<file path="src/rtl/dmem_if.sv">
// Bundle of per-core request ports and shared data-memory port seen by the
// data-memory arbiter. The arbiter uses the slave view; cores/RAM use master.
interface dmem_if #(
    parameter int NUM_CORES = 4,
    parameter int ADDR_W    = 16,
    parameter int DATA_W    = 16
);
    logic [NUM_CORES-1:0]        req_rd;
    logic [NUM_CORES-1:0]        req_wr;
    logic [NUM_CORES*ADDR_W-1:0] req_addr;
    logic [NUM_CORES*DATA_W-1:0] req_wdata;
    logic [NUM_CORES-1:0]        core_ack;
    logic [DATA_W-1:0]           core_rdata;
    logic [ADDR_W-1:0]           mem_addr;
    logic [DATA_W-1:0]           mem_wdata;
    logic                        mem_read;
    logic                        mem_write;
    logic [DATA_W-1:0]           mem_rdata;
    logic                        busy;
    logic [2:0]                  grant_id;

    modport slave (
        input  req_rd, req_wr, req_addr, req_wdata, mem_rdata,
        output core_ack, core_rdata, mem_addr, mem_wdata, mem_read, mem_write,
               busy, grant_id
    );

    modport master (
        output req_rd, req_wr, req_addr, req_wdata, mem_rdata,
        input  core_ack, core_rdata, mem_addr, mem_wdata, mem_read, mem_write,
               busy, grant_id
    );
endinterface

</file>
<file path="src/rtl/dmem_arbiter.sv">
// Round-robin arbiter/sequencer sharing one single-port data RAM among cores.
// One access at a time: IDLE (arbitrate) -> ISSUE (strobe) -> [WAIT] -> ACK.
// Every output is a register; strobes and ack are one-cycle pulses.
module dmem_arbiter #(
    parameter int NUM_CORES = 4,
    parameter int ADDR_W    = 16,
    parameter int DATA_W    = 16,
    parameter int MEM_LAT   = 1
) (
    input logic   clk,
    input logic   rst_n,
    dmem_if.slave bus
);

    typedef enum logic [1:0] {IDLE, ISSUE, WAIT, ACK} state_t;

    state_t               state_q, state_nx;
    logic [2:0]           last_q, last_nx;
    logic [2:0]           win_q, win_nx;
    logic                 wr_q, wr_nx;
    logic [2:0]           cnt_q, cnt_nx;
    logic [NUM_CORES-1:0] ack_q, ack_nx;
    logic [DATA_W-1:0]    rdata_q, rdata_nx;
    logic [ADDR_W-1:0]    addr_q, addr_nx;
    logic [DATA_W-1:0]    wdata_q, wdata_nx;
    logic                 rd_q, rd_nx;
    logic                 wrs_q, wrs_nx;
    logic                 busy_q, busy_nx;
    logic [2:0]           gid_q, gid_nx;

    logic [NUM_CORES-1:0] reqv;
    logic [NUM_CORES-1:0] wr_sh;
    int                   sel;

    assign reqv = bus.req_rd | bus.req_wr;

    // Nearest requester after 'last' (wrapping); 'last' itself is checked
    // last so the most recently served core has lowest priority. -1 if none.
    function automatic int rr_pick(input logic [NUM_CORES-1:0] r,
                                   input logic [2:0] last);
        int                   idx;
        logic [NUM_CORES-1:0] sh;
        rr_pick = -1;
        for (int k = NUM_CORES; k >= 1; k--) begin
            idx = (int'(last) + k) % NUM_CORES;
            sh  = r >> idx;
            if (sh[0]) rr_pick = idx;
        end
    endfunction

    // Next-state and next-output logic for the access sequencer.
    always_comb begin
        state_nx = state_q;
        last_nx  = last_q;
        win_nx   = win_q;
        wr_nx    = wr_q;
        cnt_nx   = cnt_q;
        ack_nx   = '0;
        rdata_nx = rdata_q;
        addr_nx  = addr_q;
        wdata_nx = wdata_q;
        rd_nx    = 1'b0;
        wrs_nx   = 1'b0;
        gid_nx   = gid_q;
        wr_sh    = '0;
        sel      = rr_pick(reqv, last_q);

        case (state_q)
            IDLE: begin
                if (sel >= 0) begin
                    // Address/data go straight into the output registers so
                    // they are already on the memory bus in the ISSUE cycle.
                    wr_sh    = bus.req_wr >> sel;
                    win_nx   = 3'(sel);
                    last_nx  = 3'(sel);
                    gid_nx   = 3'(sel);
                    wr_nx    = wr_sh[0];
                    addr_nx  = ADDR_W'(bus.req_addr >> (sel * ADDR_W));
                    wdata_nx = DATA_W'(bus.req_wdata >> (sel * DATA_W));
                    rd_nx    = ~wr_sh[0];
                    wrs_nx   = wr_sh[0];
                    state_nx = ISSUE;
                end
            end
            ISSUE: begin
                if (wr_q) begin
                    ack_nx   = NUM_CORES'(1) << win_q;
                    state_nx = ACK;
                end else begin
                    cnt_nx   = '0;
                    state_nx = WAIT;
                end
            end
            WAIT: begin
                // cnt_q counts WAIT cycles already spent; the last one is
                // MEM_LAT cycles after ISSUE, when mem_rdata is valid.
                if (cnt_q == 3'(MEM_LAT - 1)) begin
                    rdata_nx = bus.mem_rdata;
                    ack_nx   = NUM_CORES'(1) << win_q;
                    state_nx = ACK;
                end else begin
                    cnt_nx = cnt_q + 3'd1;
                end
            end
            ACK: begin
                state_nx = IDLE;
            end
            default: begin
                state_nx = IDLE;
            end
        endcase

        busy_nx = (state_nx != IDLE);
    end

    // State and registered outputs; reset abandons any in-flight access.
    always_ff @(posedge clk) begin
        if (!rst_n) begin
            state_q <= IDLE;
            last_q  <= 3'(NUM_CORES - 1);
            win_q   <= '0;
            wr_q    <= 1'b0;
            cnt_q   <= '0;
            ack_q   <= '0;
            rdata_q <= '0;
            addr_q  <= '0;
            wdata_q <= '0;
            rd_q    <= 1'b0;
            wrs_q   <= 1'b0;
            busy_q  <= 1'b0;
            gid_q   <= '0;
        end else begin
            state_q <= state_nx;
            last_q  <= last_nx;
            win_q   <= win_nx;
            wr_q    <= wr_nx;
            cnt_q   <= cnt_nx;
            ack_q   <= ack_nx;
            rdata_q <= rdata_nx;
            addr_q  <= addr_nx;
            wdata_q <= wdata_nx;
            rd_q    <= rd_nx;
            wrs_q   <= wrs_nx;
            busy_q  <= busy_nx;
            gid_q   <= gid_nx;
        end
    end

    assign bus.core_ack   = ack_q;
    assign bus.core_rdata = rdata_q;
    assign bus.mem_addr   = addr_q;
    assign bus.mem_wdata  = wdata_q;
    assign bus.mem_read   = rd_q;
    assign bus.mem_write  = wrs_q;
    assign bus.busy       = busy_q;
    assign bus.grant_id   = gid_q;

endmodule

</file>
<file path="src/flat_wrapper.sv">
// flat-port wrapper written by rule: the top's interface ports become plain ports
module dmem_arbiter_flat 
#(
    parameter int NUM_CORES = 4,
    parameter int ADDR_W    = 16,
    parameter int DATA_W    = 16,
    parameter int MEM_LAT   = 1
)
  (clk, rst_n, bus_req_rd, bus_req_wr, bus_req_addr, bus_req_wdata, bus_mem_rdata, bus_core_ack, bus_core_rdata, bus_mem_addr, bus_mem_wdata, bus_mem_read, bus_mem_write, bus_busy, bus_grant_id);
  dmem_if #(.NUM_CORES(NUM_CORES), .ADDR_W(ADDR_W), .DATA_W(DATA_W)) bus_i ();
  input logic clk;
  input logic rst_n;
  input wire logic [$bits(bus_i.req_rd)-1:0] bus_req_rd;
  input wire logic [$bits(bus_i.req_wr)-1:0] bus_req_wr;
  input wire logic [$bits(bus_i.req_addr)-1:0] bus_req_addr;
  input wire logic [$bits(bus_i.req_wdata)-1:0] bus_req_wdata;
  input wire logic [$bits(bus_i.mem_rdata)-1:0] bus_mem_rdata;
  output wire logic [$bits(bus_i.core_ack)-1:0] bus_core_ack;
  output wire logic [$bits(bus_i.core_rdata)-1:0] bus_core_rdata;
  output wire logic [$bits(bus_i.mem_addr)-1:0] bus_mem_addr;
  output wire logic [$bits(bus_i.mem_wdata)-1:0] bus_mem_wdata;
  output wire logic [$bits(bus_i.mem_read)-1:0] bus_mem_read;
  output wire logic [$bits(bus_i.mem_write)-1:0] bus_mem_write;
  output wire logic [$bits(bus_i.busy)-1:0] bus_busy;
  output wire logic [$bits(bus_i.grant_id)-1:0] bus_grant_id;
  assign bus_i.req_rd = bus_req_rd;
  assign bus_i.req_wr = bus_req_wr;
  assign bus_i.req_addr = bus_req_addr;
  assign bus_i.req_wdata = bus_req_wdata;
  assign bus_i.mem_rdata = bus_mem_rdata;
  assign bus_core_ack = bus_i.core_ack;
  assign bus_core_rdata = bus_i.core_rdata;
  assign bus_mem_addr = bus_i.mem_addr;
  assign bus_mem_wdata = bus_i.mem_wdata;
  assign bus_mem_read = bus_i.mem_read;
  assign bus_mem_write = bus_i.mem_write;
  assign bus_busy = bus_i.busy;
  assign bus_grant_id = bus_i.grant_id;
  dmem_arbiter #(.NUM_CORES(NUM_CORES), .ADDR_W(ADDR_W), .DATA_W(DATA_W), .MEM_LAT(MEM_LAT)) u_core (.clk(clk), .rst_n(rst_n), .bus(bus_i));
endmodule
</file>
<file path="config.mk">
export PLATFORM = asap7
export DESIGN_NAME = dmem_arbiter_flat
export DESIGN_NICKNAME = d
export VERILOG_FILES = /design/src/rtl/dmem_if.sv /design/src/rtl/dmem_arbiter.sv /design/src/flat_wrapper.sv
export SDC_FILE = /design/constraint.sdc
export NUM_CORES = 1
export LEC_CHECK = 0
export BUFFER_PORTS_ARGS = -buffer_cell BUFx2_ASAP7_75t_R
export CAP_MARGIN = 10
export CORE_ASPECT_RATIO = 0.5
export CORE_MARGIN = 1.2
export CORE_UTILIZATION = 30
export CORNER = TC
export DETAILED_ROUTE_END_ITERATION = 6
export PLACE_DENSITY = 0.56
export SYNTH_ARGS = -nofsm -noshare
export SYNTH_HDL_FRONTEND = slang
export SYNTH_SLANG_ARGS = --single-unit
</file>
<file path="constraint.sdc">
# times in ps, capacitances in fF
create_clock -name clk -period 480 [get_ports clk]
set_clock_uncertainty 5 [all_clocks]
set_input_delay 96 -clock clk [delete_from_list [all_inputs] [get_ports clk]]
set_output_delay 96 -clock clk [all_outputs]
set_load 1 [all_outputs]
</file>
==> impl_metrics.tcl, run 1 <==
set metrics [dict create \
    required_ps 525 \
    netlist_instances 435 \
    antenna_left 0 \
    routed_via_density 7.04 \
    cp_slowest_stage_delay_ps 74 \
    grt_remaining_overflow 0 \
    drc 0 \
    ioPinCount 212 \
    whs_ps 50.8 \
    port-buffer-count 211 \
    crit_path_start "bus_req_wr[3]" \
    totalNegativeSetupSlack_ps 0 \
    tritoncts "built" \
    holdBufCountCts 0 \
    cp.arrival_ps 401 \
    place_area_um2 68.6 \
    final_area_um2 71.2 \
    fp.dieArea_um2 254 \
    dr.pass1.iters 4 \
    m3_length_um 655 \
    final_nets 778 \
    synth_area_um2 54.1 \
    grt_pass1_vias 4882 \
    cts_resized 0 \
    clock_path_buffers 2 \
    ys_ff_latch 66 \
    die_w_um 21.4 \
    yosysMostFrequentCell "AO21x1" \
    dpl.hpwl_um 1190 \
    design.core.area_um2 174 \
    areaGrowthSynthToFinish_pct 31.7 \
    final_hold_viol_count 0 \
    tightest_slew_ps 139 \
    crit_buf_inv 1 \
    finalWirelength_um 1590 \
    route.m4.wl_um 162 \
    drtIter0Drc 117 \
    crit_path_end "u_core.bus.mem_wdata[7]" \
    rsz0062_at_grt "no" \
    clockRootBuffer "BUFx4" \
    numCtsBuffers 9 \
    cp-start-kind "input port" \
    critPathCaptureType "flop" \
    cp.depth 6 \
    num_vias 4905 \
    synth.avg_cell_area_um2 0.124 \
    slew_headroom_pct 56.5 \
    layout-drive-gt1-share_pct 61.2 \
    path_delay_family "simple AND/OR/NAND/NOR gates" \
    synth.largest_area_cell "DFFHQNx1" \
    insertion_delay_ps 63 \
    cp_cell_sequence "BUFx2 > OR4x1 > OR5x1 > NAND3x2 > AND2x2 > AO222x2" \
    synth_area_leaders "DFFHQNx1 (36%), AO21x1 (12%), OA211x2 (11%)" \
    critPathKind "in2reg" \
    rr_worst_depth 7 \
    yosysSeqAreaShare_pct 35.6 \
    period_share_pct 74.1 \
    grt_pass1_wl_um 2420 \
    post-cts-setup-buffer-count 0 \
    initial_core_util_pct 31.2 \
    grt_max_degree 48 \
    setup_viol 0 \
    timing.rr.end "u_core.bus.mem_addr[5]" \
    worst-path-max-fanout 34 \
    ir_worst_vdd_mv 2.32 \
    finalCriticalPeriod_ps 356 \
    wl_m2_um 599 \
    synth.yosys.warnings 1 \
    antennaDiodeCount 0 \
    synth_common_cells "AO21x1 (72), DFFHQNx1 (66), INVx1 (65), OA211x2 (51), AO222x2 (32)" \
    hold_class "reg2reg" \
    regToRegSetupSlack_ps 134 \
    synth_nets 589 \
    grtUsageTotal_pct 7.46 \
    ys_types 26 \
    ys.flop_type "DFFHQNx1" \
    clkTransAtPathRegs_ps 23 \
    slew_viol_final 0 \
    drv_cap 0 \
    cp_slowest_cell "AND2x2" \
    htreeDepth 3 \
    chipHeight_um 11.9 \
    finalWeightedCongestion 0.541 \
    p_leak_nw 66.3 \
    synthArstFlopShare_pct 0 \
    cts_sinks 66 \
    status "finished, final reports clean" \
    wl_per_cell_um 2.28 \
    synth_top_area_share_pct 35.6 \
    max_freq_mhz 2810 \
    r2r-start "u_core.last_q[1]" \
    powerDensity_nw_per_um2 9820 \
    placementRows 34 \
]
==> cell type report <==
| cell class | count | area [um2] |
|---|---|---|
| fillers | 931 | 102 |
| multi-input cells | 266 | 28.6 |
| flip-flops and latches | 66 | 19.2 |
| repair buffers | 216 | 15.9 |
| inverters | 65 | 2.84 |
| clock buffers | 13 | 2.43 |
| well taps | 68 | 1.98 |
| clock inverters | 3 | 0.219 |
==> sequential cells by signal (all words and copies together), names as in the netlist, 2 cells and up <==
| signal | count |
|---|---|
| u_core.state_q | 2 |
| u_core.last_q | 2 |
| u_core.bus.core_ack | 4 |
| u_core.cnt_q | 3 |
| u_core.win_q | 3 |
| u_core.bus.mem_wdata | 16 |
| u_core.bus.mem_addr | 16 |
| u_core.bus.core_rdata | 16 |
==> stage by stage <==
step           std cells  power [mW]  setup slack [ps]  util, %
3_3_place_gp         681       0.538              65.6     39.5
5_1_grt              697       0.726               121     41.1
4_1_cts              697       0.705               132     41.1
6_report             697       0.700               124     41.1
2_1_floorplan        435       0.468               128        -
3_5_place_dp         681       0.538              63.5     39.5
==> logic make-up after synthesis <==
kind of cell	Yosys count	synth area share, %
compound gates	184	39.0
buf+inv	103	11.5
flops	66	35.6
simple gates	82	13.9
==> per-layer routing <==
| metal | part of all wire [%] | track usage [%] | up-vias |
|---|---|---|---|
| M7 | 0 | 0 | - |
| M6 | 0 | 0 | 0 |
| M5 | 11 | 4.53 | 0 |
| M4 | 10 | 3.97 | 154 |
| M3 | 41 | 13.1 | 299 |
| M2 | 38 | 15.4 | 2498 |
| M1 | - | - | 1954 |
==> worst reg2reg max path, delay by kind of cell (launching register included) <==
family | cells | stage delay, ps
flip-flops | 1 | 75
AND/OR/NAND/NOR | 2 | 93
buffers and inverters | 1 | 38
AO/OA/AOI/OAI | 4 | 122
==> report_power, final <==
part	leakage (nW)	internal, mW	switching (mW)
Combinational	47.8	0.155	0.133
Clock	3.76	0.107	0.0651
Sequential	14.8	0.226	0.0148
==> placed cells by master (no fill, tap or decap) <==
cell type,netlist,final
OA21x2,21,21
AND2x2,27,27
NAND3x2,1,1
OR5x1,1,1
AND3x2,3,3
INVx3,0,3
BUFx10,0,1
AO22x1,2,2
AND3x1,13,13
AOI21x1,1,1
BUFx2,28,211
INVx1,65,65
AND4x1,3,3
BUFx3,2,4
AOI211x1,2,2
AO222x2,32,32
OR4x1,3,3
NAND2x1,5,5
BUFx6f,7,1
OR2x2,18,18
BUFx24,0,3
OR3x1,3,3
DFFHQNx1,66,66
OAI22x1,1,1
BUFx4,0,9
OA211x2,51,51
NOR2x1,5,5
OAI21x1,2,2
AO21x1,72,72
==> how the worst min path moves through the flow <==
stage | startpoint | to | slack [ps] | cells past startpoint
after global placement | u_core.win_q[0] | u_core.bus.core_ack[2] | 54 | 1
after CTS | u_core.win_q[0] | u_core.bus.core_ack[0] | 51 | 1
after detailed placement | u_core.win_q[0] | u_core.bus.core_ack[0] | 54 | 1
final | u_core.win_q[0] | u_core.bus.core_ack[0] | 51 | 1
after floorplan | u_core.win_q[0] | u_core.bus.core_ack[2] | 51 | 1
after global routing | u_core.win_q[0] | u_core.bus.core_ack[2] | 52 | 1
Power figures use the tool's default switching activity.
==> run 2: changes to the inputs <==
==> constraint.sdc (replaced) <==
# times in ps, capacitances in fF
create_clock -name clk -period 331 [get_ports clk]
set_clock_uncertainty 5 [all_clocks]
set_input_delay 66.2 -clock clk [delete_from_list [all_inputs] [get_ports clk]]
set_output_delay 66.2 -clock clk [all_outputs]
set_load 1 [all_outputs]
==> impl_metrics.tcl, run 2 (synthesis gave the netlist of run 1 again) <==
set metrics [dict create \
    drc 0 \
    rsz0062_at_grt "no" \
    m3_length_um 657 \
    num_vias 4988 \
    chipHeight_um 11.9 \
    grt_max_degree 47 \
    slew_headroom_pct 67.1 \
    antenna_left 0 \
    insertion_delay_ps 64 \
    cts_sinks 66 \
    p_leak_nw 70.3 \
    dr.pass1.iters 3 \
    powerDensity_nw_per_um2 13600 \
    mostFrequentLayoutCells "BUFx2 (211), AO21x1 (72), DFFHQNx1 (66)" \
    timing.final.ws_setup_ps 23.4 \
    grt_pass1_vias 5010 \
    rr_worst_depth 7 \
    period_share_pct 92.9 \
    design.core.area_um2 174 \
    setup_viol 0 \
    crit_path_start "u_core.last_q[1]" \
    wl_per_cell_um 2.20 \
    tritoncts "built" \
    required_ps 385 \
    ir_worst_vdd_mv 3.32 \
    final_cell_count_no_fill 722 \
    routed_via_density 6.91 \
    critPathKind "reg2reg" \
    placed_cells 706 \
    fp.dieArea_um2 254 \
    numCtsBuffers 9 \
    tightest_slew_ps 105 \
    port-buffer-count 211 \
    final_common_cell "BUFx2" \
    drtIter0Drc 169 \
    r2r-start "u_core.last_q[1]" \
    final_core_util_pct 42.4 \
    finalWeightedCongestion 0.538 \
    wl_m2_um 598 \
    post-cts-setup-buffer-count 0 \
    place_area_um2 71.5 \
    final_area_um2 73.5 \
    cp.arrival_ps 361 \
    crit_path_end "u_core.bus.mem_wdata[12]" \
    drv_cap 0 \
    holdBufCountCts 0 \
    whs_ps 34.1 \
    critPathCaptureType "flop" \
    cp-start-kind "flop" \
    areaGrowthSynthToFinish_pct 36.0 \
    grt_pass1_wl_um 2420 \
    totalNegativeSetupSlack_ps 0 \
    slew_viol_final 0 \
    final_nets 803 \
    layout-drive-gt1-share_pct 62.7 \
    cts_resized 0 \
    finalCriticalPeriod_ps 308 \
    finalWirelength_um 1590 \
    clockRootBuffer "BUFx4" \
    final_hold_viol_count 0 \
    max_freq_mhz 3250 \
    grt_remaining_overflow 0 \
    ioPinCount 212 \
    route.m4.wl_um 160 \
    initial_core_util_pct 31.2 \
    clock_path_buffers 2 \
    grtUsageTotal_pct 7.43 \
    antennaDiodeCount 0 \
    p_total_mw 0.999 \
    status "finished, final reports clean" \
    dpl.hpwl_um 1230 \
    hold_class "in2reg" \
    regToRegSetupSlack_ps 23 \
    placementRows 34 \
    clkTransAtPathRegs_ps 25 \
    htreeDepth 3 \
    die_w_um 21.4 \
    timing.rr.end "u_core.bus.mem_wdata[12]" \
    dp_slack_ps -12.9 \
    worst-path-max-fanout 30 \
]
==> run 2: per-layer routing <==
metal | global-route usage, % | share of wire (%)
M6 | 0 | 0
M2 | 15.3 | 38
M5 | 4.15 | 11
M7 | 0 | 0
M3 | 13.4 | 41
M4 | 3.86 | 10
==> run 2: worst min path at each step <==
stage | start | slack [ps] | to | cells after the start
after floorplan | u_core.win_q[0] | 51 | u_core.bus.core_ack[2] | 1
after global placement | u_core.win_q[0] | 55 | u_core.bus.core_ack[2] | 1
after detailed placement | u_core.win_q[0] | 54 | u_core.bus.core_ack[2] | 1
after CTS | rst_n | 32 | u_core.last_q[0] | 3
after global routing | rst_n | 31 | u_core.last_q[0] | 3
final | rst_n | 34 | u_core.last_q[0] | 3
==> run 2: worst max-delay path: stages, from the launching register on <==
cell      delay (ps)
DFFHQNx1          67
OA21x2            28
AO21x1            22
AO22x1            37
BUFx6f            32
OA211x2           40
AO21x1            24
AO222x2           39
==> run 2: power breakdown <==
group          switching [mW]  internal (mW)  total (mW)
Combinational           0.200          0.252       0.452
Clock                  0.0996          0.101       0.200
Sequential             0.0199          0.327       0.347
==> run 2: final cells by class <==
cell class / count / area (um2)
clock inverters: 5 / 0.510
fillers: 896 / 100
clock buffers: 11 / 1.56
inverters: 65 / 2.84
flip-flops and latches: 66 / 19.2
well taps: 68 / 1.98
multi-input cells: 266 / 28.6
repair buffers: 241 / 18.8
==> run 3: changes to the inputs <==
==> constraint.sdc (replaced) <==
# times in ps, capacitances in fF
create_clock -name clk -period 370 [get_ports clk]
set_clock_uncertainty 5 [all_clocks]
set_input_delay 74 -clock clk [delete_from_list [all_inputs] [get_ports clk]]
set_output_delay 74 -clock clk [all_outputs]
set_load 1 [all_outputs]
==> impl_metrics.tcl, run 3 (synthesis gave the netlist of run 1 again) <==
set metrics [dict create \
    status "finished, final reports clean" \
    setup_viol 0 \
    cp-start-kind "flop" \
    place_area_um2 70.0 \
    powerDensity_nw_per_um2 12300 \
    htreeDepth 3 \
    period_share_pct 92.0 \
    drv_cap 0 \
    critPathCaptureType "flop" \
    wl_per_cell_um 2.22 \
    drc 0 \
    r2r-start "u_core.last_q[1]" \
    totalNegativeSetupSlack_ps 0 \
    routed_via_density 6.99 \
    cp.arrival_ps 393 \
    areaGrowthSynthToFinish_pct 33.5 \
    timing.final.ws_setup_ps 29.7 \
    port-buffer-count 211 \
    clkTransAtPathRegs_ps 23 \
    tritoncts "built" \
    mostFrequentLayoutCells "BUFx2 (211), AO21x1 (72), DFFHQNx1 (66)" \
    finalWirelength_um 1580 \
    chipHeight_um 11.9 \
    clockRootBuffer "BUFx4" \
    ir_worst_vdd_mv 3.50 \
    finalWeightedCongestion 0.537 \
    cts_sinks 66 \
    clock_path_buffers 2 \
    insertion_delay_ps 62 \
    grt_pass1_wl_um 2390 \
    post-cts-setup-buffer-count 0 \
    ioPinCount 212 \
    p_total_mw 0.886 \
    finalCriticalPeriod_ps 340 \
    grtUsageTotal_pct 7.39 \
    hold_start "bus_req_addr[15]" \
    route.m4.wl_um 186 \
    final_nets 791 \
    worst-path-max-fanout 46 \
    p_leak_nw 68.0 \
    required_ps 423 \
    dr.pass1.iters 4 \
    fp.dieArea_um2 254 \
    cts_resized 0 \
    numCtsBuffers 9 \
    num_vias 4964 \
    final_common_cell "BUFx2" \
    design.core.area_um2 174 \
    final_area_um2 72.2 \
    placementRows 34 \
    dp_slack_ps 13.9 \
    wl_m2_um 562 \
    drtIter0Drc 103 \
    m3_length_um 643 \
    placed_cells 694 \
    grt_max_degree 47 \
    hold_class "in2reg" \
    final_hold_viol_count 0 \
    critPathKind "reg2reg" \
    grt_pass1_vias 4980 \
    slew_viol_final 0 \
    tightest_slew_ps 108 \
    holdBufCountCts 0 \
    grt_remaining_overflow 0 \
    layout-drive-gt1-share_pct 62.0 \
    slew_headroom_pct 66.3 \
    final_cell_count_no_fill 710 \
    initial_core_util_pct 31.2 \
    die_w_um 21.4 \
    crit_path_start "u_core.last_q[1]" \
    max_freq_mhz 2940 \
    antennaDiodeCount 0 \
    antenna_left 0 \
    dpl.hpwl_um 1230 \
    rsz0062_at_grt "no" \
]
[run 3: cell count changes in the layout (fill, tap and decap cells not counted)]
cell / before / now
INVx6: 2 / 0
BUFx3: 18 / 13
BUFx6f: 11 / 5
BUFx10: 2 / 3
[run 3: critical path, stage by stage (launching register included)]
cell and delay (ps):
DFFHQNx1 75, OA21x2 32, AO21x1 22, AO22x1 35, BUFx6f 31, OA211x2 51
AO21x1 23, AO222x2 41
[run 3: power by group]
| part | internal, mW | switching (mW) | leakage, nW |
|---|---|---|---|
| clock | 0.109 | 0.0822 | 3.04 |
| combinational | 0.209 | 0.173 | 50.2 |
| sequential | 0.293 | 0.0197 | 14.8 |
| total | 0.611 | 0.275 | 68.0 |
[run 3: layer usage]
metal / GRT usage (%) / part of all wire (%)
M2: 14.4 / 36
M3: 13.3 / 41
M4: 4.24 / 12
M5: 4.68 / 12
M6: 0 / 0
M7: 0 / 0
[run 3: layout make-up]
class	count	area, um2
fillers	935	101
multi-input cells	266	28.6
well taps	68	1.98
clock buffers	13	1.97
clock inverters	3	0.277
flip-flops and latches	66	19.2
inverters	65	2.84
repair buffers	229	17.2
[run 3: through the flow]
stage / utilization (%) / hold WS [ps]
final: 41.6 / 48.4
after global routing: 41.6 / 44.4
after CTS: 41.6 / 46.1
after detailed placement: 40.3 / 55.2
after global placement: 40.3 / 54.8
after floorplan: - / 51.3
[run 3: path summary, 6_finish.rpt]
path | end | slack, ps | cells after the start
max | u_core.bus.mem_wdata[1] | 30 | 7
min | u_core.bus.mem_addr[15] | 48 | 3
max reg2reg | u_core.bus.mem_wdata[1] | 30 | 7
min reg2reg | u_core.bus.core_ack[1] | 52 | 1
